**config.mk**
```make
export PLATFORM = asap7
export DESIGN_NAME = rgb_pwm_sequencer
export DESIGN_NICKNAME = d
export VERILOG_FILES = /design/src/rtl/rgb_pkg.sv /design/src/rtl/pwm_timebase.sv /design/src/rtl/rgb_pwm_sequencer.sv
export SDC_FILE = /design/constraint.sdc
export NUM_CORES = 1
export LEC_CHECK = 0
export ABC_CLOCK_PERIOD_IN_PS = 230
export BUFFER_PORTS_ARGS = -buffer_cell BUFx2_ASAP7_75t_R
export CORE_MARGIN = 1
export CORE_UTILIZATION = 25
export CORNER = BC
export CTS_CLUSTER_SIZE = 14
export DETAILED_ROUTE_END_ITERATION = 6
export GPL_TIMING_DRIVEN = 1
export HOLD_SLACK_MARGIN = 3.0
export SLEW_MARGIN = 10
export SYNTH_ARGS = -nofsm -noshare
export SYNTH_HDL_FRONTEND = slang
export SYNTH_SLANG_ARGS = --single-unit
export TNS_END_PERCENT = 5
```
**constraint.sdc**
```tcl
# times in ps, capacitances in fF
create_clock -name CLK -period 230 [get_ports CLK]
set_input_delay 69 -clock CLK [delete_from_list [all_inputs] [get_ports CLK]]
set_output_delay 69 -clock CLK [all_outputs]
set_load 1 [all_outputs]
```
**src/rtl/rgb_pkg.sv**
```systemverilog
// Shared constants, state encoding and colour-rotation helper for the RGB PWM blocks.
package rgb_pkg;

    localparam logic [2:0] CH_R = 3'b001;
    localparam logic [2:0] CH_G = 3'b010;
    localparam logic [2:0] CH_B = 3'b100;

    localparam int PWM_MAX = 9;
    localparam int COL_MAX = 10;

    typedef enum logic [1:0] {
        MANUAL,
        AUTO_UP,
        AUTO_DN
    } seq_state_t;

    // R -> G -> B -> R as a left rotate of the hot-one select
    function automatic logic [2:0] next_colour(input logic [2:0] sel);
        return {sel[1:0], sel[2]};
    endfunction

endpackage

```
**src/rtl/pwm_timebase.sv**
```systemverilog
// Shared PWM timebase: prescaler, 0..9 main counter and a one-cycle wrap pulse.
module pwm_timebase
    import rgb_pkg::*;
#(
    parameter int PRESC_MAX = 999
) (
    input  logic       clk,
    input  logic       rst_n,
    output logic [3:0] main_cnt,
    output logic       pwm_wrap
);

    localparam int PW = $clog2(PRESC_MAX + 1);

    logic [PW-1:0] presc;

    // pwm_wrap is high in the first cycle that main_cnt reads 0 after 9
    always_ff @(posedge clk or negedge rst_n) begin
        if (!rst_n) begin
            presc    <= '0;
            main_cnt <= '0;
            pwm_wrap <= 1'b0;
        end else begin
            pwm_wrap <= 1'b0;
            if (presc == PW'(PRESC_MAX)) begin
                presc <= '0;
                if (main_cnt == 4'(PWM_MAX)) begin
                    main_cnt <= '0;
                    pwm_wrap <= 1'b1;
                end else begin
                    main_cnt <= main_cnt + 1'b1;
                end
            end else begin
                presc <= presc + 1'b1;
            end
        end
    end

endmodule

```
**src/rtl/rgb_pwm_sequencer.sv**
```systemverilog
// RGB LED sequencer: owns the PWM timebase and colour select, turns button pulses
// into slice step/direction controls and runs the automatic fade in AUTO mode.
module rgb_pwm_sequencer
    import rgb_pkg::*;
#(
    parameter int PRESC_MAX = 999,
    parameter int FADE_DIV  = 4
) (
    input  logic       CLK,
    input  logic       CLR_N,
    input  logic       BTN_SEL,
    input  logic       BTN_STEP,
    input  logic       BTN_DIR,
    input  logic       BTN_MODE,
    output logic [3:0] MAIN_CNT,
    output logic [2:0] H1,
    output logic       INCR,
    output logic       DIR_CNT,
    output logic       COL_CLR,
    output logic       MODE
);

    localparam int FW = $clog2(FADE_DIV + 1);

    seq_state_t    state;
    logic [3:0]    step_cnt;
    logic [FW-1:0] fade_div;
    logic          pwm_wrap;

    pwm_timebase #(
        .PRESC_MAX(PRESC_MAX)
    ) u_timebase (
        .clk     (CLK),
        .rst_n   (CLR_N),
        .main_cnt(MAIN_CNT),
        .pwm_wrap(pwm_wrap)
    );

    always_ff @(posedge CLK or negedge CLR_N) begin
        if (!CLR_N) begin
            state    <= MANUAL;
            H1       <= CH_R;
            INCR     <= 1'b0;
            DIR_CNT  <= 1'b0;
            COL_CLR  <= 1'b0;
            MODE     <= 1'b0;
            step_cnt <= '0;
            fade_div <= '0;
        end else begin
            INCR    <= 1'b0;
            COL_CLR <= 1'b0;
            if (BTN_MODE) begin
                if (state == MANUAL) begin
                    state    <= AUTO_UP;
                    MODE     <= 1'b1;
                    COL_CLR  <= 1'b1;
                    H1       <= CH_R;
                    DIR_CNT  <= 1'b0;
                    step_cnt <= '0;
                    fade_div <= '0;
                end else begin
                    state <= MANUAL;
                    MODE  <= 1'b0;
                end
            end else begin
                case (state)
                    MANUAL: begin
                        if (BTN_SEL) begin
                            H1 <= next_colour(H1);
                        end else if (BTN_STEP) begin
                            INCR <= 1'b1;
                        end
                        if (BTN_DIR) begin
                            DIR_CNT <= ~DIR_CNT;
                        end
                    end
                    default: begin
                        if (pwm_wrap) begin
                            if (fade_div == FW'(FADE_DIV - 1)) begin
                                fade_div <= '0;
                                INCR     <= 1'b1;
                                step_cnt <= step_cnt + 1'b1;
                            end else begin
                                fade_div <= fade_div + 1'b1;
                            end
                        end
                        // Turn around one cycle after the 10th step so DIR_CNT/H1
                        // never move while INCR is high.
                        if (INCR && step_cnt == 4'(COL_MAX)) begin
                            step_cnt <= '0;
                            if (state == AUTO_UP) begin
                                state   <= AUTO_DN;
                                DIR_CNT <= 1'b1;
                            end else begin
                                state   <= AUTO_UP;
                                DIR_CNT <= 1'b0;
                                H1      <= next_colour(H1);
                            end
                        end
                    end
                endcase
            end
        end
    end

endmodule

```
**asap7_excerpts/config.mk**
```make
# Some lines of asap7/config.mk
# A value set with ?= is a default, which the design's own settings replace.
export DONT_USE_CELLS          = *x1p*_ASAP7* *xp*_ASAP7*
export DONT_USE_CELLS          += SDF* ICG*
export IO_PLACER_H             ?= M4
export IO_PLACER_V             ?= M5
export MIN_ROUTING_LAYER       ?= M2
export MIN_CLK_ROUTING_LAYER   ?= M4
export MAX_ROUTING_LAYER       ?= M7
```
**asap7_excerpts/tech.lef**
```lef
# Some lines of asap7/lef/asap7_tech_1x_201209.lef
LAYER M2
  TYPE ROUTING ;
  DIRECTION HORIZONTAL ;
  WIDTH 0.018 ;
  PITCH 0.045 0.036 ;
END M2
LAYER M3
  TYPE ROUTING ;
  DIRECTION VERTICAL ;
  PITCH 0.036 ;
  WIDTH 0.018 ;
END M3
LAYER M4
  TYPE ROUTING ;
  DIRECTION HORIZONTAL ;
  PITCH 0.048 ;
  WIDTH 0.024 ;
END M4
LAYER M5
  TYPE ROUTING ;
  DIRECTION VERTICAL ;
  PITCH 0.048 ;
  WIDTH 0.024 ;
END M5
LAYER M6
  TYPE ROUTING ;
  DIRECTION HORIZONTAL ;
  PITCH 0.064 ;
  WIDTH 0.032 ;
END M6
LAYER M7
  TYPE ROUTING ;
  DIRECTION VERTICAL ;
  PITCH 0.064 ;
  WIDTH 0.032 ;
  TYPE ROUTING ;
  DIRECTION VERTICAL ;
END M7
# Some lines of asap7/lef/asap7sc7p5t_28_R_1x_220121a.lef
SITE asap7sc7p5t
  CLASS CORE ;
  SIZE 0.054 BY 0.270 ;
END asap7sc7p5t
```
**asap7_excerpts/setRC.tcl**
```tcl
# Some lines of asap7/setRC.tcl
# Resistance in kohm and capacitance in fF, per um of wire. Final timing uses extracted values instead.
set_layer_rc -layer M2 -resistance 4.62311E-02 -capacitance 1.84542E-01
set_layer_rc -layer M3 -resistance 3.63251E-02 -capacitance 1.53955E-01
set_layer_rc -layer M4 -resistance 2.03083E-02 -capacitance 1.89434E-01
set_layer_rc -layer M5 -resistance 1.93005E-02 -capacitance 1.71593E-01
set_layer_rc -layer M6 -resistance 1.18619E-02 -capacitance 1.76146E-01
set_layer_rc -layer M7 -resistance 1.25311E-02 -capacitance 1.47030E-01
set_wire_rc -signal -resistance 3.23151E-02 -capacitance 1.73323E-01
set_wire_rc -clock -resistance 5.13971E-02 -capacitance 1.44549E-01
```
**asap7_excerpts/cells.lib**
```liberty
/* Parts of the Liberty data used for synthesis and timing (excerpt, values as in the source).
   Cells: for some kinds of gate, the type with the most instances after synthesis of the first run.
   It also covers part of the worst setup path after layout of the first run. Some of that path's
   arcs have their delay table, with only the index points near the path's slews and loads. The
   other tables are samples, cut to their first index points. Units and nominal conditions, the same
   in each file, are given once. Other cells, attributes and tables are omitted. */
/* asap7/lib/NLDM/asap7sc7p5t_INVBUF_RVT_FF_nldm_220122.lib.gz */
library (asap7sc7p5t_INVBUF_RVT_FF_nldm_211120) {
  delay_model : table_lookup;
  capacitive_load_unit (1,ff);
  leakage_power_unit : "1pW";
  time_unit : "1ps";
  voltage_unit : "1V";
  nom_temperature : 0;
  nom_voltage : 0.77;
  operating_conditions (PVT_0P77V_0C) {
    process : 1;
    temperature : 0;
    voltage : 0.77;
  }
  lu_table_template (delay_template_7x7_x1) {
    variable_1 : input_net_transition;
    variable_2 : total_output_net_capacitance;
  }
  cell (BUFx2_ASAP7_75t_R) {
    area : 0.0729;
    pin (Y) {
      direction : output;
      function : "A";
      timing () {
        related_pin : "A";
        timing_sense : positive_unate;
        timing_type : combinational;
        cell_rise (delay_template_7x7_x1) {
          index_1 ("10, 20, 40");
          index_2 ("1.44, 2.88, 5.76");
          values ( \
            "14.375, 16.6819, 20.7855", \
            "17.1077, 19.4002, 23.4934", \
            "20.8177, 23.184, 27.2907" \
          );
        }
      }
    }
    pin (A) {
      direction : input;
      capacitance : 0.577042;
      rise_capacitance : 0.577042;
      fall_capacitance : 0.576706;
    }
  }
  cell (INVx1_ASAP7_75t_R) {
    area : 0.04374;
    leakage_power () {
      value : 32.6162;
    }
    pin (Y) {
      direction : output;
      function : "!A";
      timing () {
        related_pin : "A";
        timing_sense : negative_unate;
        timing_type : combinational;
        cell_rise (delay_template_7x7_x1) {
          index_1 ("20, 40");
          index_2 ("1.44, 2.88, 5.76");
          values ( \
            "11.5546, 16.0743, 23.6779", \
            "15.3862, 21.4407, 30.6086" \
          );
        }
      }
    }
    pin (A) {
      direction : input;
      capacitance : 0.683716;
      rise_capacitance : 0.683678;
      fall_capacitance : 0.683716;
    }
  }
}
/* asap7/lib/NLDM/asap7sc7p5t_SIMPLE_RVT_FF_nldm_211120.lib.gz */
library (asap7sc7p5t_SIMPLE_RVT_FF_nldm_250407) {
  cell (AND3x1_ASAP7_75t_R) {
    area : 0.08748;
    cell_leakage_power : 64.4823;
    leakage_power () {
      value : 64.4823;
    }
    pin (Y) {
      direction : output;
      function : "(A * B * C)";
    }
    pin (A) {
      direction : input;
      capacitance : 0.653322;
      rise_capacitance : 0.652422;
      fall_capacitance : 0.653322;
    }
    pin (B) {
      direction : input;
      capacitance : 0.612447;
      rise_capacitance : 0.612447;
      fall_capacitance : 0.601276;
    }
    pin (C) {
      direction : input;
      capacitance : 0.645417;
      rise_capacitance : 0.645417;
      fall_capacitance : 0.633478;
    }
  }
}
/* asap7/lib/NLDM/asap7sc7p5t_SEQ_RVT_FF_nldm_220123.lib */
library (asap7sc7p5t_SEQ_RVT_FF_nldm_220123) {
  lu_table_template (delay_template_7x7) {
    variable_1 : input_net_transition;
    variable_2 : total_output_net_capacitance;
  }
  power_lut_template (passive_power_template_7x1) {
    variable_1 : input_transition_time;
  }
  cell (DFFASRHQNx1_ASAP7_75t_R) {
    area : 0.37908;
    leakage_power () {
      value : 190.671;
    }
    pin (QN) {
      direction : output;
      function : "IQN";
      timing () {
        related_pin : "CLK";
        timing_sense : non_unate;
        timing_type : rising_edge;
        cell_fall (delay_template_7x7) {
          index_1 ("20, 40, 80");
          index_2 ("2.88, 5.76");
          values ( \
            "51.0991, 60.73", \
            "55.2367, 64.8754", \
            "60.7485, 70.3828" \
          );
        }
      }
    }
    pin (CLK) {
      direction : input;
      capacitance : 0.503152;
      rise_capacitance : 0.503152;
      fall_capacitance : 0.502958;
      internal_power () {
        when : "(!D * !RESETN * !SETN * !QN)";
        rise_power (passive_power_template_7x1) {
          index_1 ("5, 10");
          values ( \
            "0.3345, 0.32966" \
          );
        }
      }
    }
    pin (D) {
      direction : input;
      capacitance : 0.623429;
      rise_capacitance : 0.623429;
      fall_capacitance : 0.620511;
    }
    pin (RESETN) {
      direction : input;
      capacitance : 0.802909;
      rise_capacitance : 0.802909;
      fall_capacitance : 0.800303;
    }
    pin (SETN) {
      direction : input;
      capacitance : 1.16446;
      rise_capacitance : 1.16211;
      fall_capacitance : 1.16446;
    }
    ff (IQN,IQNN) {
      clear : "!SETN";
      clocked_on : "CLK";
      next_state : "!D";
      preset : "!RESETN";
    }
  }
}
```
-- After elaboration in Yosys (flattened, before gate mapping)
Index checks and enable logic that the tools add are counted.
- flip-flop bits (word level): 31
- add/sub/neg operators: 4
- eq/ne operators: 10
- mux-type cells: 40
- bitwise gates (word level): 1
- reduce and logical (&&, ||, !) cells: 12
- operators by type and width (kind ; count):
    $mux W3 ; 11
    $mux W4 ; 7
    $mux W1 ; 17
    $add A10 B1 Y10 const B ; 1
    $eq A10 B10 Y1 const B ; 1
    $mux W10 ; 1
    $add A4 B1 Y4 const B ; 2
    $eq A4 B4 Y1 const B ; 2
    $mux W2 ; 4
    $reduce_and A4 Y1 ; 2
    $ne A3 B3 Y1 const B ; 2
    $reduce_and A3 Y1 ; 2
    $reduce_bool A2 Y1 ; 3
    $reduce_bool A3 Y1 ; 2
    $ne A2 B2 Y1 const B ; 2
    $add A3 B1 Y3 const B ; 1
    $eq A3 B2 Y1 const B ; 1
    $eq A2 B1 Y1 const B ; 1
    $logic_not A2 Y1 ; 1
    $ne A2 B1 Y1 const B ; 1
    $reduce_and A2 Y1 ; 1
    $logic_and A1 B1 Y1 ; 1
    $not A1 Y1 ; 1

-- Depth between registers and ports, before layout
Gate-level depths: netlist of the first run.
- depth after elaboration: 6
- mapped depth: 7
- gate-level depth less buffers: 6

-- Cells and area by module
Synthesis of the first run repeated with hierarchy kept, for this count alone.
- cells, all modules: 167
- area total of the unflattened synthesis: 24.174 µm²
- by module, submodules not included (module ; times used ; cells each ; area each (µm²) ; seq. area each (µm²)):
    rgb_pwm_sequencer ; 1 ; 98 ; 13.341 ; 6.065
    pwm_timebase ; 1 ; 69 ; 10.833 ; 5.686

-- Worst setup path before layout of the first run
OpenSTA, ideal clock, no wires.
- path type: register to register
- start: reg u_timebase.presc[3]
- end: reg u_timebase.presc[7]
- data arrival time: 171.5 ps
- setup slack: 43.9 ps
- cell stages (with the launch flop): 6
- cells stage by stage: DFFASRHQNx1 -> OR5x1 -> BUFx2 -> OR3x1 -> XOR2x2 -> AND2x2
- word-level cells in the longest chain between the ends: 2
- ends and longest elaborated chain (element ; line ; RTL):
    start: declaration ; pwm_timebase.sv:15 ; logic [PW-1:0] presc;
    start signal: assignment ; pwm_timebase.sv:34 ; presc <= presc + 1'b1;
    $add A10 B1 Y10 or $eq A10 B10 Y1 (tied branches) ; pwm_timebase.sv:34, pwm_timebase.sv:25 ;
    $mux W10 * ; pwm_timebase.sv:25 ; if (presc == PW'(PRESC_MAX)) begin
Mark *: on every way between the ends. The rest lies on a longest branch, timed or not.
A chain may end at the register's enable or synchronous reset.

-- Worst setup path in the final report of the first run
- start: reg u_timebase.main_cnt[1]
- end: out MAIN_CNT[1]
- RTL lines (element ; line ; RTL):
    start: declaration ; pwm_timebase.sv:9 ; output logic [3:0] main_cnt,
    start signal: assignment ; pwm_timebase.sv:31 ; main_cnt <= main_cnt + 1'b1;
    end: declaration ; rgb_pwm_sequencer.sv:15 ; output logic [3:0] MAIN_CNT,
No word-level cell between the ends.

-- Cells and area after synthesis of the first run, for the excerpt's cell types
- cells by type (cell type ; count ; area of all instances (µm²)):
    DFFASRHQNx1 ; 31 ; 11.751
    INVx1 ; 23 ; 1.006
    AND3x1 ; 12 ; 1.050
    BUFx2 ; 4 ; 0.292
    types not in the excerpt (29) ; 97 ; 10.381
    total ; 167 ; 24.480

-- Slew, load and delay along the final worst setup path of the first run
Loads are pin plus wire capacitance. Wire resistance can move a delay away from a plain table lookup.
- path type: register to output
- launch clock arrival: 37.5 ps
- arcs (cell type ; arc ; transitions ; wire delay to the input (ps) ; input transition (ps) ; fanout ; load (fF) ; arc delay (ps)):
    DFFASRHQNx1 ; CLK->QN ; rise->fall ; 0.0 ; 23.3 ; 5 ; 4.30 ; 56.3
    INVx1 ; A->Y ; fall->rise ; 0.4 ; 35.5 ; 4 ; 3.15 ; 21.0
    BUFx2 ; A->Y ; rise->rise ; 0.2 ; 27.0 ; 1 ; 1.15 ; 17.9
- data arrival time: 133.4 ps
- data required time: 161.0 ps
- setup slack: 27.6 ps

==> results of run 1 <==
-- layer usage --
layer	track usage	vias to the layer above	part of all wire
M6	0	0	0
M1	-	654	-
M2	0.0861	955	0.39
M3	0.0771	68	0.50
M7	0	-	0
M4	0.0162	16	0.075
M5	0.0153	0	0.033
-- worst max-delay path by stage --
stage	slack (ps)	start	to	cells past startpoint
2_1_floorplan	44	u_timebase.presc[3]	u_timebase.presc[7]	5
3_3_place_gp	29	BTN_MODE	fade_div[1]	5
3_5_place_dp	28	BTN_MODE	fade_div[1]	5
4_1_cts	25	u_timebase.main_cnt[1]	MAIN_CNT[1]	2
5_1_grt	19	u_timebase.main_cnt[1]	MAIN_CNT[1]	2
6_report	28	u_timebase.main_cnt[1]	MAIN_CNT[1]	2
-- placed cells by master (no fill, tap or decap), drive strengths merged, types with 3 or more instances in the layout --
cell type  count
OR3            8
DFFASRHQN     31
BUF           27
OAI21          5
TIEHI         31
AOI21          4
XOR2           3
AND2           6
NOR2          10
OR5            4
INV           26
AND4           6
OA211          6
NAND2          8
OR4            6
AO21          11
AND3          12
-- stage by stage --
step	hold slack [ps]	instances	total power [mW]	setup slack (ps)	util
after floorplan	38.0	197	0.195	43.9	-
after global placement	39.6	283	0.216	28.8	0.302
after detailed placement	39.6	283	0.216	28.2	0.302
after CTS	38.5	291	0.359	25.3	0.310
after global routing	37.5	291	0.367	19.4	0.310
final	37.3	291	0.356	27.6	0.310
-- final cells by class --
cell class | instances | area [um2]
clock inverter | 2 | 0.175
sequential | 31 | 11.8
tap | 72 | 2.10
timing repair buffer | 21 | 1.60
clock buffer | 6 | 0.598
multi-input combinational | 104 | 11.0
tie | 31 | 1.36
fill | 457 | 65.9
inverter | 24 | 1.06
-- flip-flops by register name, summed over array words and instances (netlist names) --
| name | count |
|---|---|
| DIR_CNT | 1 |
| u_timebase.main_cnt | 4 |
| u_timebase.pwm_wrap | 1 |
| u_timebase.presc | 10 |
| INCR | 1 |
| fade_div | 3 |
| COL_CLR | 1 |
| state | 2 |
| step_cnt | 4 |
| MODE | 1 |
| H1 | 3 |
-- critical path, stage by stage, from the launching register on --
cell	delay, ps
DFFASRHQNx1	56
INVx1	21
BUFx2	18
-- kinds of logic after synthesis --
family / count (synthesis)
xor gates and xnor gates: 5
and+or+nand+nor: 64
buffers and inverters: 31
AOI/OAI and AO/OA: 35
other: 1
DFF: 31
-- power by group through the flow --
stage / Sequential, mW / Clock [mW] / Combinational, mW
6_report: 0.146 / 0.145 / 0.0650
5_1_grt: 0.147 / 0.151 / 0.0690
4_1_cts: 0.147 / 0.147 / 0.0656
3_5_place_dp: 0.151 / 0 / 0.0655
3_3_place_gp: 0.151 / 0 / 0.0652
2_1_floorplan: 0.150 / 0 / 0.0453
-- Yosys cell counts (2+ instances only) --
cell,n
BUFx3,2
AO21x1,11
OR5x1,4
DFFASRHQNx1,31
XNOR2x2,2
NAND2x1,8
AND3x1,12
OA211x2,6
BUFx2,4
AO221x1,2
NOR2x1,10
OR3x1,6
AO32x1,2
OR4x1,5
AND2x2,6
OAI21x1,5
XOR2x2,3
AND4x1,6
AND5x1,2
OA21x2,2
AOI21x1,4
INVx1,23
==> results, run 1 <==
- The final RePlAce weighted congestion is between 0.5 and 0.6.
- The post-detailed-placement half-perimeter wirelength is around 310 um.
- The cell-internal power is roughly 0.23 mW.
- The total global-route track usage is 0.0396.
- The maximum frequency from static timing analysis is approximately 5000 MHz.
- The ratio of final minimum period to clock period is 0.880.
- For this run, asynchronously set or reset flops after synthesis account for 1.00.
- The number of CTS-inserted buffers is 5.
- The worst pin sits at a relative slew slack of 0.735.
- Compared with the post-synthesis result, the final layout area differs by 21.1%.
- The worst reg2reg path depth is 4.
- The average size of a mapped cell is about 0.15 um2.
- Setup repair after global routing left no endpoint under its margin.
- Entering global routing, the biggest net connects 26 pins.
- The start-to-end type of the worst setup path is register to output pin.
- Ranked by total cell area, the synthesized netlist is headed by DFFASRHQNx1 (48%), AND3x1 (4.3%), INVx1 (4.1%).
- The fraction of final layout cells with drive strength greater than 1 is 0.251.
- The placed cell area is between 20 and 30 um2.
- The sequential power share is 0.411.
- Of the total synthesized cell area, the portion taken by XOR and XNOR cells is 0.0328.
- In this run the number of H-tree levels came out at 2.
- The number of warnings issued by yosys is 1.
- The compound-gate portion of the synthesized area came to 0.167.
- Of the post-synthesis cell area, the dominant cell type holds 0.480.
- Subtracting the final worst setup slack from the clock period gives a little over 200 ps.
- The setup clock skew after layout is roughly 3.4 ps.
- The worst setup path is captured at an output pin.
- The startpoint kind of the worst setup timing path is a register.
- The post-detailed-routing wire length is between 400 and 500 um.
- Power spread over the standard cell area amounts to roughly 12000 nW/um2.
- The floorplan step set the die width to around 12 um.
- The number of primary I/O pins is 17.
- The total congestion overflow is 0.
- Of the total synthesized cell area, the portion taken by full adders, half adders and majority gates is 0.
- The floorplan step defined a die boundary enclosing roughly 140 um2.
- The number of distinct library cell variants in the gate-level netlist after synthesis is 33.
- In the synthesized netlist, the number of instances is ~170.
- The vias after detailed routing is between 1.5k and 2k.
- The clock sink count is 31.
- The number of global-route vias before repair came to 1567.
- The count of final max-slew check failures is 0.
- Of the total power, the share spent switching nets is 0.349.
- The number of gates given a new drive strength after cts is 0.
- The number of DRC violations after detailed-routing iteration 0 is 38.
- The number of standard-cell rows in the floorplan is 36.
- The flow ran to the end, and the final reports show no timing, DRC or antenna violations.
- The worst-skew pair later-pin latency is about 38 ps.
- The area of all placed cells without fillers is about 30 um2.
- The number of setup buffers added after CTS is 0.
- The arrival time of data at the critical path endpoint is 133 ps.
- The share of total power dissipated in combinational logic is 0.183.
- The analysis attributes to net switching a power of between 0.1 and 0.15 mW.
- The endpoint of the lowest-slack register-to-register path is u_timebase.presc[7].
- The area of the core region is approximately 96 um2.
- Dividing the detail-routed wire length by the instance count gives about 1.5 um.
- The detailed-routed wire length on M3 is between 200 and 250 um.
- The accumulated negative setup slack is 0 ps.
- In the final design database the tool counted ~220 nets.
- The detail-routed via count per cell is approximately 5.8.
- In this run the register-to-register setup slack is approximately 33 ps.
- The detailed router put a total of between 150 and 200 um of wire on M2.
- The analysis attributes to cell leakage a power of ~13 nW.
- The peak fanout along the critical path is 5.
- The worst path required time is ~160 ps.
- The number of antenna diodes in the final layout is 0.
- From bottom edge to top edge, the die measures between 10 and 15 um.
- The clock tree from TritonCTS is built.
- Buffers placed on the I/O ports in this run total 16.
- The detail route stage leaves a number of antenna-violating nets equal to 0.
- In this run, post-CTS hold repair placed 0 buffers.
- In the routed design, unresolved DRC markers number 0.
- The wire length of the first global-routing pass is about 700 um.
- The dominant combinational cell family by area after synthesis is simple AND/OR/NAND/NOR gates.
- Summing every instance area after synthesis gives 24.5 um2.
- In the detailed route, the total length drawn on M4 is 32 um.
- Among all flip-flop cells after synthesis, the most frequent one is DFFASRHQNx1.
- Of the total synthesized cell area, the portion taken by AND, OR, NAND and NOR gates is 0.250.
- The worst register-to-register path begins at u_timebase.presc[0].
- The number of search-and-repair iterations in the first detailed-routing pass is 4.
- The clock transition at the registers of the reported paths is roughly 25 ps.
- For the pin with the worst max-slew slack, the measured transition is between 80 and 90 ps.
- The initial utilization of the core area, before any placement, comes to 0.256.
- VDD sags by at most around 4200 uV.
- Of the total power, the clock network draws 0.406.
- The number of setup violations in the final report is 0.
- The hold violation count in the final report is 0.
- The share of the Yosys chip area taken by registers is 0.480.
- The worst min-delay path class is input port to asynchronous set/reset pin.
- The maximum count of clock buffers along a single path is 2.
- The post-synthesis sequential element count is 31.
- The max capacitance violation total is 0.
- The biggest area contributor in the post-synthesis netlist is DFFASRHQNx1.
- The library cell used as clock root buffer is BUFx2.
No activity file was read; power rests on OpenSTA's default activity.
==> run 2: changes to the inputs <==
--- a/config.mk
+++ b/config.mk
@@ -8,7 +8,7 @@
 export ABC_CLOCK_PERIOD_IN_PS = 230
 export BUFFER_PORTS_ARGS = -buffer_cell BUFx2_ASAP7_75t_R
 export CORE_MARGIN = 1
-export CORE_UTILIZATION = 25
+export CORE_UTILIZATION = 45
 export CORNER = BC
 export CTS_CLUSTER_SIZE = 14
 export DETAILED_ROUTE_END_ITERATION = 6
==> results, run 2 (synthesis results as in run 1) <==
- The arrival time of data at the critical path endpoint is 131 ps (was 133 ps).
- The peak fanout along the critical path came to 5 (unchanged).
- The critical path endpoint category was an output pin (unchanged).
- The largest net degree at the start of global routing is 17 (was 26).
- The worst relative slew slack is 0.784 (was 0.735).
- Largest registers in the final layout: u_timebase.presc: 10 flops, step_cnt: 4 flops, u_timebase.main_cnt: 4 flops (unchanged).
- The setup slack of the worst register-to-register path is 34 ps (was 33 ps).
- The start-to-end type of the worst setup path is register to output pin (unchanged).
- The fraction of final layout cells with drive strength greater than 1 was 0.248 (was 0.251).
- The maximum count of clock buffers along a single path is 2 (unchanged).
- The wire length of the first global-routing pass is 719 um (was 701 um).
- The clock tree from TritonCTS is built (unchanged).
- The largest vdd supply drop is 2760 uV (was 4180 uV).
- The worst setup timing slack at the placement stage came to 20.9 ps (was 28.2 ps).
- The total global-route track usage is 0.0641 (was 0.0396).
- The library cell used as clock root buffer is BUFx2 (unchanged).
- The chip height is 9.38 um (was 11.9 um).
- The overall power after layout came to 0.353 mW (was 0.356 mW).
- The vias after detailed routing came to 1717 (was 1693).
- The growth of design area from synthesis to finish was 18.8% (was 21.1%).
- The leakage power is 13.4 nW (about the same).
- The number of standard-cell rows in the floorplan is 27 (was 36).
- Commonest cells after routing, fill and taps aside: DFFASRHQNx1 (31), TIEHIx1 (31), INVx1 (23), BUFx2 (21), AND3x1 (12) (unchanged).
- The post-detailed-placement half-perimeter wirelength is 321 um (was 313 um).
- The post-detailed-routing wire length came to 423 um (was 428 um).
- The count of hold-fix buffers inserted at cts is 0 (unchanged).
- The tightest hold margin is 34.6 ps (was 37.3 ps).
- The number of setup violations in the final report is 0 (unchanged).
- The maximum frequency from static timing analysis is 4990 MHz (was 4940 MHz).
- The area of the core region was 53.5 um2 (was 95.5 um2).
- The number of buffers added on ports is 16 (unchanged).
- The detail-routed via count per cell came to 6.31 (was 5.82).
- The number of diodes added for antenna fixing was 0 (unchanged).
- The hold violation count in the final report is 0 (unchanged).
- The clock transition at the registers of the reported paths is 22 ps (was 25 ps).
- The number of global-route vias before repair is 1591 (was 1567).
- The critical path's largest stage delay is 55 ps (was 56 ps).
- The worst-skew pair later-pin latency was 37 ps (was 38 ps).
- The die outline width is 9.38 um (was 11.9 um).
- The actual slew at the worst max-slew pin is 69.2 ps (was 85.0 ps).
- The accumulated negative setup slack came to 0 ps (unchanged).
- The count of final max-slew check failures is 0 (unchanged).
- The startpoint of the worst-slack reg-to-reg timing path is u_timebase.presc[3] (was u_timebase.presc[0]).
- The endpoint of the lowest-slack register-to-register path is u_timebase.presc[7] (unchanged).
- Ordered list of cells on the worst path: INVx1 -> BUFx2 (unchanged).
- The portion of total power attributed to combinational logic is 0.182 (was 0.183).
- The worst reg2reg path depth is 4 (unchanged).
- The number of CTS-inserted buffers was 5 (unchanged).
- The sequential power share is 0.415 (was 0.411).
- The launch point of the worst path was u_timebase.main_cnt[1] (unchanged).
- The total congestion overflow is 0 (unchanged).
- The effective utilization at floorplan is 0.457 (was 0.256).
- The number of nets in the layout is 223 (was 224).
- The worst min-delay path class is input port to asynchronous set/reset pin (unchanged).
- The end point of the critical path is MAIN_CNT[1] (unchanged).
- The least setup slack across all paths after layout came to 29.5 ps (was 27.6 ps).
- The net switching share of the total power was 0.328 (was 0.349).
- The cell-internal power is 0.237 mW (was 0.232 mW).
- The number of search-and-repair iterations in the first detailed-routing pass is 2 (was 4).
- The shortest clock period the worst path allows after layout came to 200 ps (was 202 ps).
- The setup clock skew after layout came to 2.84 ps (was 3.40 ps).
- The relative contribution of the clock network to total power came to 0.403 (was 0.406).
- The number of primary I/O pins is 17 (unchanged).
- The area of the die is 87.9 um2 (was 141 um2).
- The maximum level of the CTS H-tree is 2 (unchanged).
- The number of DRC violations after detailed-routing iteration 0 came to 16 (was 38).
- Status: finished, final reports clean (unchanged).
- The net switching power came to 0.116 mW (was 0.124 mW).
- Setup repair after global routing missed its margin: no (unchanged).
- The routed wire length per instance is 1.56 um (was 1.47 um).
- The number of flip-flops in the largest register is 10 (unchanged).
- The post-route antenna net violation count was 0 (unchanged).
- The worst path required time was 161 ps (about the same).
- The cell with the largest stage delay on the worst path is DFFASRHQNx1 (unchanged).
- The clock sink count was 31 (unchanged).
- The startpoint kind of the worst setup timing path is a register (unchanged).
- The total power divided by cell area is 12200 nW/um2 (was 12000 nW/um2).
- The count of unresolved DRC violations after routing is 0 (unchanged).
- The max capacitance violation total came to 0 (unchanged).
- The final RePlAce weighted congestion is 0.542 (was 0.526).
- The number of gates given a new drive strength after cts is 0 (unchanged).
- The number of setup buffers added after CTS is 0 (unchanged).
- The ratio of final minimum period to clock period is 0.872 (was 0.880).
- The register with the most flip-flops is u_timebase.presc (unchanged).
==> run 2: cell count changes in the layout (fill, tap and decap cells not counted), sizes merged <==
cell  before  now
INV       26   25
==> run 2: cell type report <==
cell class / instances / area [um2]
inverter: 24 / 1.06
multi-input combinational: 104 / 11.0
tap: 54 / 1.57
fill: 301 / 24.5
clock inverter: 1 / 0.0875
tie: 31 / 1.36
clock buffer: 7 / 0.714
sequential: 31 / 11.8
timing repair buffer: 20 / 1.52
==> run 2: routing by layer <==
metal | routed length [um] | GRT usage | part of all wire
M7 | 0 | 0 | 0
M6 | 0 | 0 | 0
M5 | 13 | 0.0221 | 0.031
M4 | 28 | 0.0220 | 0.066
M3 | 231 | 0.138 | 0.55
M2 | 149 | 0.129 | 0.35
==> run 2: metrics by stage <==
step	utilization	instances	cell area, um2
final	0.543	272	29.1
after global routing	0.543	272	29.1
after CTS	0.543	272	29.1
after detailed placement	0.528	264	28.3
after global placement	0.528	264	28.3
after floorplan	-	197	25.8
==> run 2: worst min path at each step <==
stage,end,slack [ps],depth (start not counted)
after floorplan,H1[0],38,1
after global placement,H1[0],39,1
after detailed placement,H1[0],40,1
after CTS,DIR_CNT,35,1
after global routing,DIR_CNT,33,1
final,state[1],35,1
==> run 2: power groups by stage <==
stage	Combinational (mW)	Sequential [mW]	Clock (mW)
floorplan	0.0453	0.150	0
global placement	0.0639	0.151	0
detailed placement	0.0647	0.151	0
CTS	0.0650	0.146	0.146
global route	0.0686	0.147	0.151
finish	0.0645	0.147	0.142
==> run 2: critical path: cells and delay by family, from the launching register on <==
kind                   cells  cell delay [ps]
buffers and inverters      2               39
DFF                        1               55
==> run 3: changes to the inputs <==
--- a/config.mk
+++ b/config.mk
@@ -10,6 +10,7 @@
 export CORE_MARGIN = 1
 export CORE_UTILIZATION = 45
 export CORNER = BC
+export CTS_BUF_LIST = BUFx16f_ASAP7_75t_R
 export CTS_CLUSTER_SIZE = 14
 export DETAILED_ROUTE_END_ITERATION = 6
 export GPL_TIMING_DRIVEN = 1
==> results, run 3 (synthesis results as in run 1) <==
- The setup clock skew after layout is 2.70 ps (was 2.84 ps).
- The number of flip-flops in the largest register is 10 (unchanged).
- The max capacitance violation total is 0 (unchanged).
- The routed wire length per instance is 1.59 um (was 1.56 um).
- The number of CTS-inserted buffers is 5 (unchanged).
- The amount of wire on M4 after detailed routing came to 28 um (unchanged).
- Commonest cells after routing, fill and taps aside: DFFASRHQNx1 (31), TIEHIx1 (31), INVx1 (23), BUFx2 (16), AND3x1 (12) (was DFFASRHQNx1 (31), TIEHIx1 (31), INVx1 (23), BUFx2 (21), AND3x1 (12)).
- The setup slack of the worst register-to-register path came to 37 ps (was 34 ps).
- The effective utilization at floorplan is 0.457 (unchanged).
- The worst reg2reg path depth came to 4 (unchanged).
- The startpoint kind of the worst setup timing path is a register (unchanged).
- The number of nets in the layout is 223 (unchanged).
- The largest vdd supply drop was 8050 uV (was 2760 uV).
- The number of global-route vias before repair is 1591 (unchanged).
- The vias after detailed routing is 1724 (was 1717).
- The end of the worst hold path is H1[0].
- The maximum frequency from static timing analysis is 5180 MHz (was 4990 MHz).
- The utilization after layout is 0.562 (was 0.543).
- The worst path required time is 247 ps (was 161 ps).
- The accumulated negative setup slack is 0 ps (unchanged).
- The total power divided by cell area was 17000 nW/um2 (was 12200 nW/um2).
- The post-detailed-placement half-perimeter wirelength is 321 um (unchanged).
- The chip height is 9.38 um (unchanged).
- The number of DRC violations after detailed-routing iteration 0 is 11 (was 16).
- The post-route antenna net violation count is 0 (unchanged).
- The critical path's largest stage delay is 53 ps (was 55 ps).
- The M2 routed wirelength after detailed routing is 152 um (was 149 um).
- The startpoint of the worst-slack reg-to-reg timing path is u_timebase.presc[3] (unchanged).
- The worst min-delay path class is register to register (was input port to asynchronous set/reset pin).
- Largest registers in the final layout: u_timebase.presc: 10 flops, step_cnt: 4 flops, u_timebase.main_cnt: 4 flops (unchanged).
- The start point of the worst hold path is H1[0].
- The register with the most flip-flops is u_timebase.presc (unchanged).
- The ratio of final minimum period to clock period is 0.840 (was 0.872).
- The hold violation count in the final report is 0 (unchanged).
- The maximum level of the CTS H-tree was 2 (unchanged).
- The total congestion overflow is 0 (unchanged).
- The fraction of final layout cells with drive strength greater than 1 is 0.248 (unchanged).
- The worst-skew pair later-pin latency is 32 ps (was 37 ps).
- The peak fanout along the critical path came to 7 (was 5).
- The shortest clock period the worst path allows after layout is 193 ps (was 200 ps).
- The number of primary I/O pins is 17 (unchanged).
- The die outline width is 9.38 um (unchanged).
- The growth of design area from synthesis to finish is 22.9% (was 18.8%).
- The number of search-and-repair iterations in the first detailed-routing pass came to 4 (was 2).
- The arrival time of data at the critical path endpoint is 210 ps (was 131 ps).
- The actual slew at the worst max-slew pin was 70.5 ps (was 69.2 ps).
- The critical path endpoint category is a register (was output pin).
- The overall power after layout is 0.511 mW (was 0.353 mW).
- The leakage power was 14.6 nW (was 13.4 nW).
- The largest net degree at the start of global routing is 17 (unchanged).
- The wire length of the first global-routing pass is 732 um (was 719 um).
- The library cell used as clock root buffer is BUFx16f (was BUFx2).
- The number of diodes added for antenna fixing is 0 (unchanged).
- Status: finished, final reports clean (unchanged).
- Setup repair after global routing missed its margin: no (unchanged).
- The number of gates given a new drive strength after cts is 0 (unchanged).
- The maximum count of clock buffers along a single path is 2 (unchanged).
- The cell with the largest stage delay on the worst path was OR5x1 (was DFFASRHQNx1).
- The clock sink count is 31 (unchanged).
- The area of the die came to 87.9 um2 (unchanged).
- The count of hold-fix buffers inserted at cts is 0 (unchanged).
- The start-to-end type of the worst setup path is register to register (was register to output pin).
- The cell depth of the worst min-delay path is 1.
- The count of unresolved DRC violations after routing is 0 (unchanged).
- The endpoint of the lowest-slack register-to-register path is u_timebase.presc[7] (unchanged).
- The number of setup violations in the final report is 0 (unchanged).
- The worst relative slew slack was 0.780 (was 0.784).
- The area of the core region is 53.5 um2 (unchanged).
- The total global-route track usage is 0.0663 (was 0.0641).
- The clock transition at the registers of the reported paths came to 7 ps (was 22 ps).
- Ordered list of cells on the worst path: OR5x1 -> OR3x1 -> XOR2x2 -> AND2x2 (was INVx1 -> BUFx2).
- The post-detailed-routing wire length is 433 um (was 423 um).
- The number of setup buffers added after CTS is 0 (unchanged).
- The number of buffers added on ports is 16 (unchanged).
- The count of final max-slew check failures is 0 (unchanged).
- The final RePlAce weighted congestion came to 0.542 (unchanged).
- The clock tree from TritonCTS is built (unchanged).
- The detailed-routed wire length on M3 came to 236 um (was 231 um).
- The detail-routed via count per cell was 6.34 (was 6.31).
- The number of standard-cell rows in the floorplan is 27 (unchanged).
run 3: cell types whose count changed in the layout (fill, tap and decap cells not counted):
cell,change
INVx2,+2
BUFx16f,+5
BUFx2,-5
BUFx8,-2
run 3: worst max path at each step:
stage                        start  depth (start not counted)  slack, ps                     end
2_1_floorplan  u_timebase.presc[3]                          5         44     u_timebase.presc[7]
3_3_place_gp              BTN_MODE                          5         24             fade_div[1]
3_5_place_dp              BTN_MODE                          5         21             fade_div[1]
4_1_cts        u_timebase.presc[0]                          4         35  u_timebase.main_cnt[3]
5_1_grt        u_timebase.presc[0]                          4         31  u_timebase.main_cnt[3]
6_report       u_timebase.presc[3]                          4         37     u_timebase.presc[7]
run 3: through the flow:
| stage | hold slack (ps) | area [um2] | instances | setup WS (ps) |
|---|---|---|---|---|
| finish | 41.0 | 30.1 | 272 | 36.9 |
| global route | 41.5 | 30.1 | 272 | 30.7 |
| CTS | 40.7 | 30.1 | 272 | 34.9 |
| detailed placement | 40.5 | 28.3 | 264 | 20.9 |
| global placement | 39.4 | 28.3 | 264 | 24.5 |
| floorplan | 38.0 | 25.8 | 197 | 43.9 |
run 3: layout make-up:
| class | count | area (um2) |
|---|---|---|
| tap | 54 | 1.57 |
| tie | 31 | 1.36 |
| inverter | 24 | 1.06 |
| timing repair buffer | 20 | 1.52 |
| multi-input combinational | 104 | 11.0 |
| clock inverter | 3 | 0.204 |
| fill | 297 | 23.5 |
| sequential | 31 | 11.8 |
| clock buffer | 5 | 1.60 |
run 3: power breakdown:
group	switching (mW)	internal, mW
clock network	0.0951	0.203
registers	0.00601	0.143
logic	0.0383	0.0261
run 3: worst max-delay path: cells and delay by family (launching register included):
family | cells | cell delay (ps)
xor+xnor | 1 | 27
simple gates | 3 | 99
flops | 1 | 52
run 3: metal layers:
layer | share of wire | track usage | vias to the layer above
M5 | 0.037 | 0.0280 | 0
M3 | 0.55 | 0.141 | 82
M2 | 0.35 | 0.131 | 974
M4 | 0.065 | 0.0235 | 16
M1 | - | - | 652
M6 | 0 | 0 | 0
M7 | 0 | 0 | -
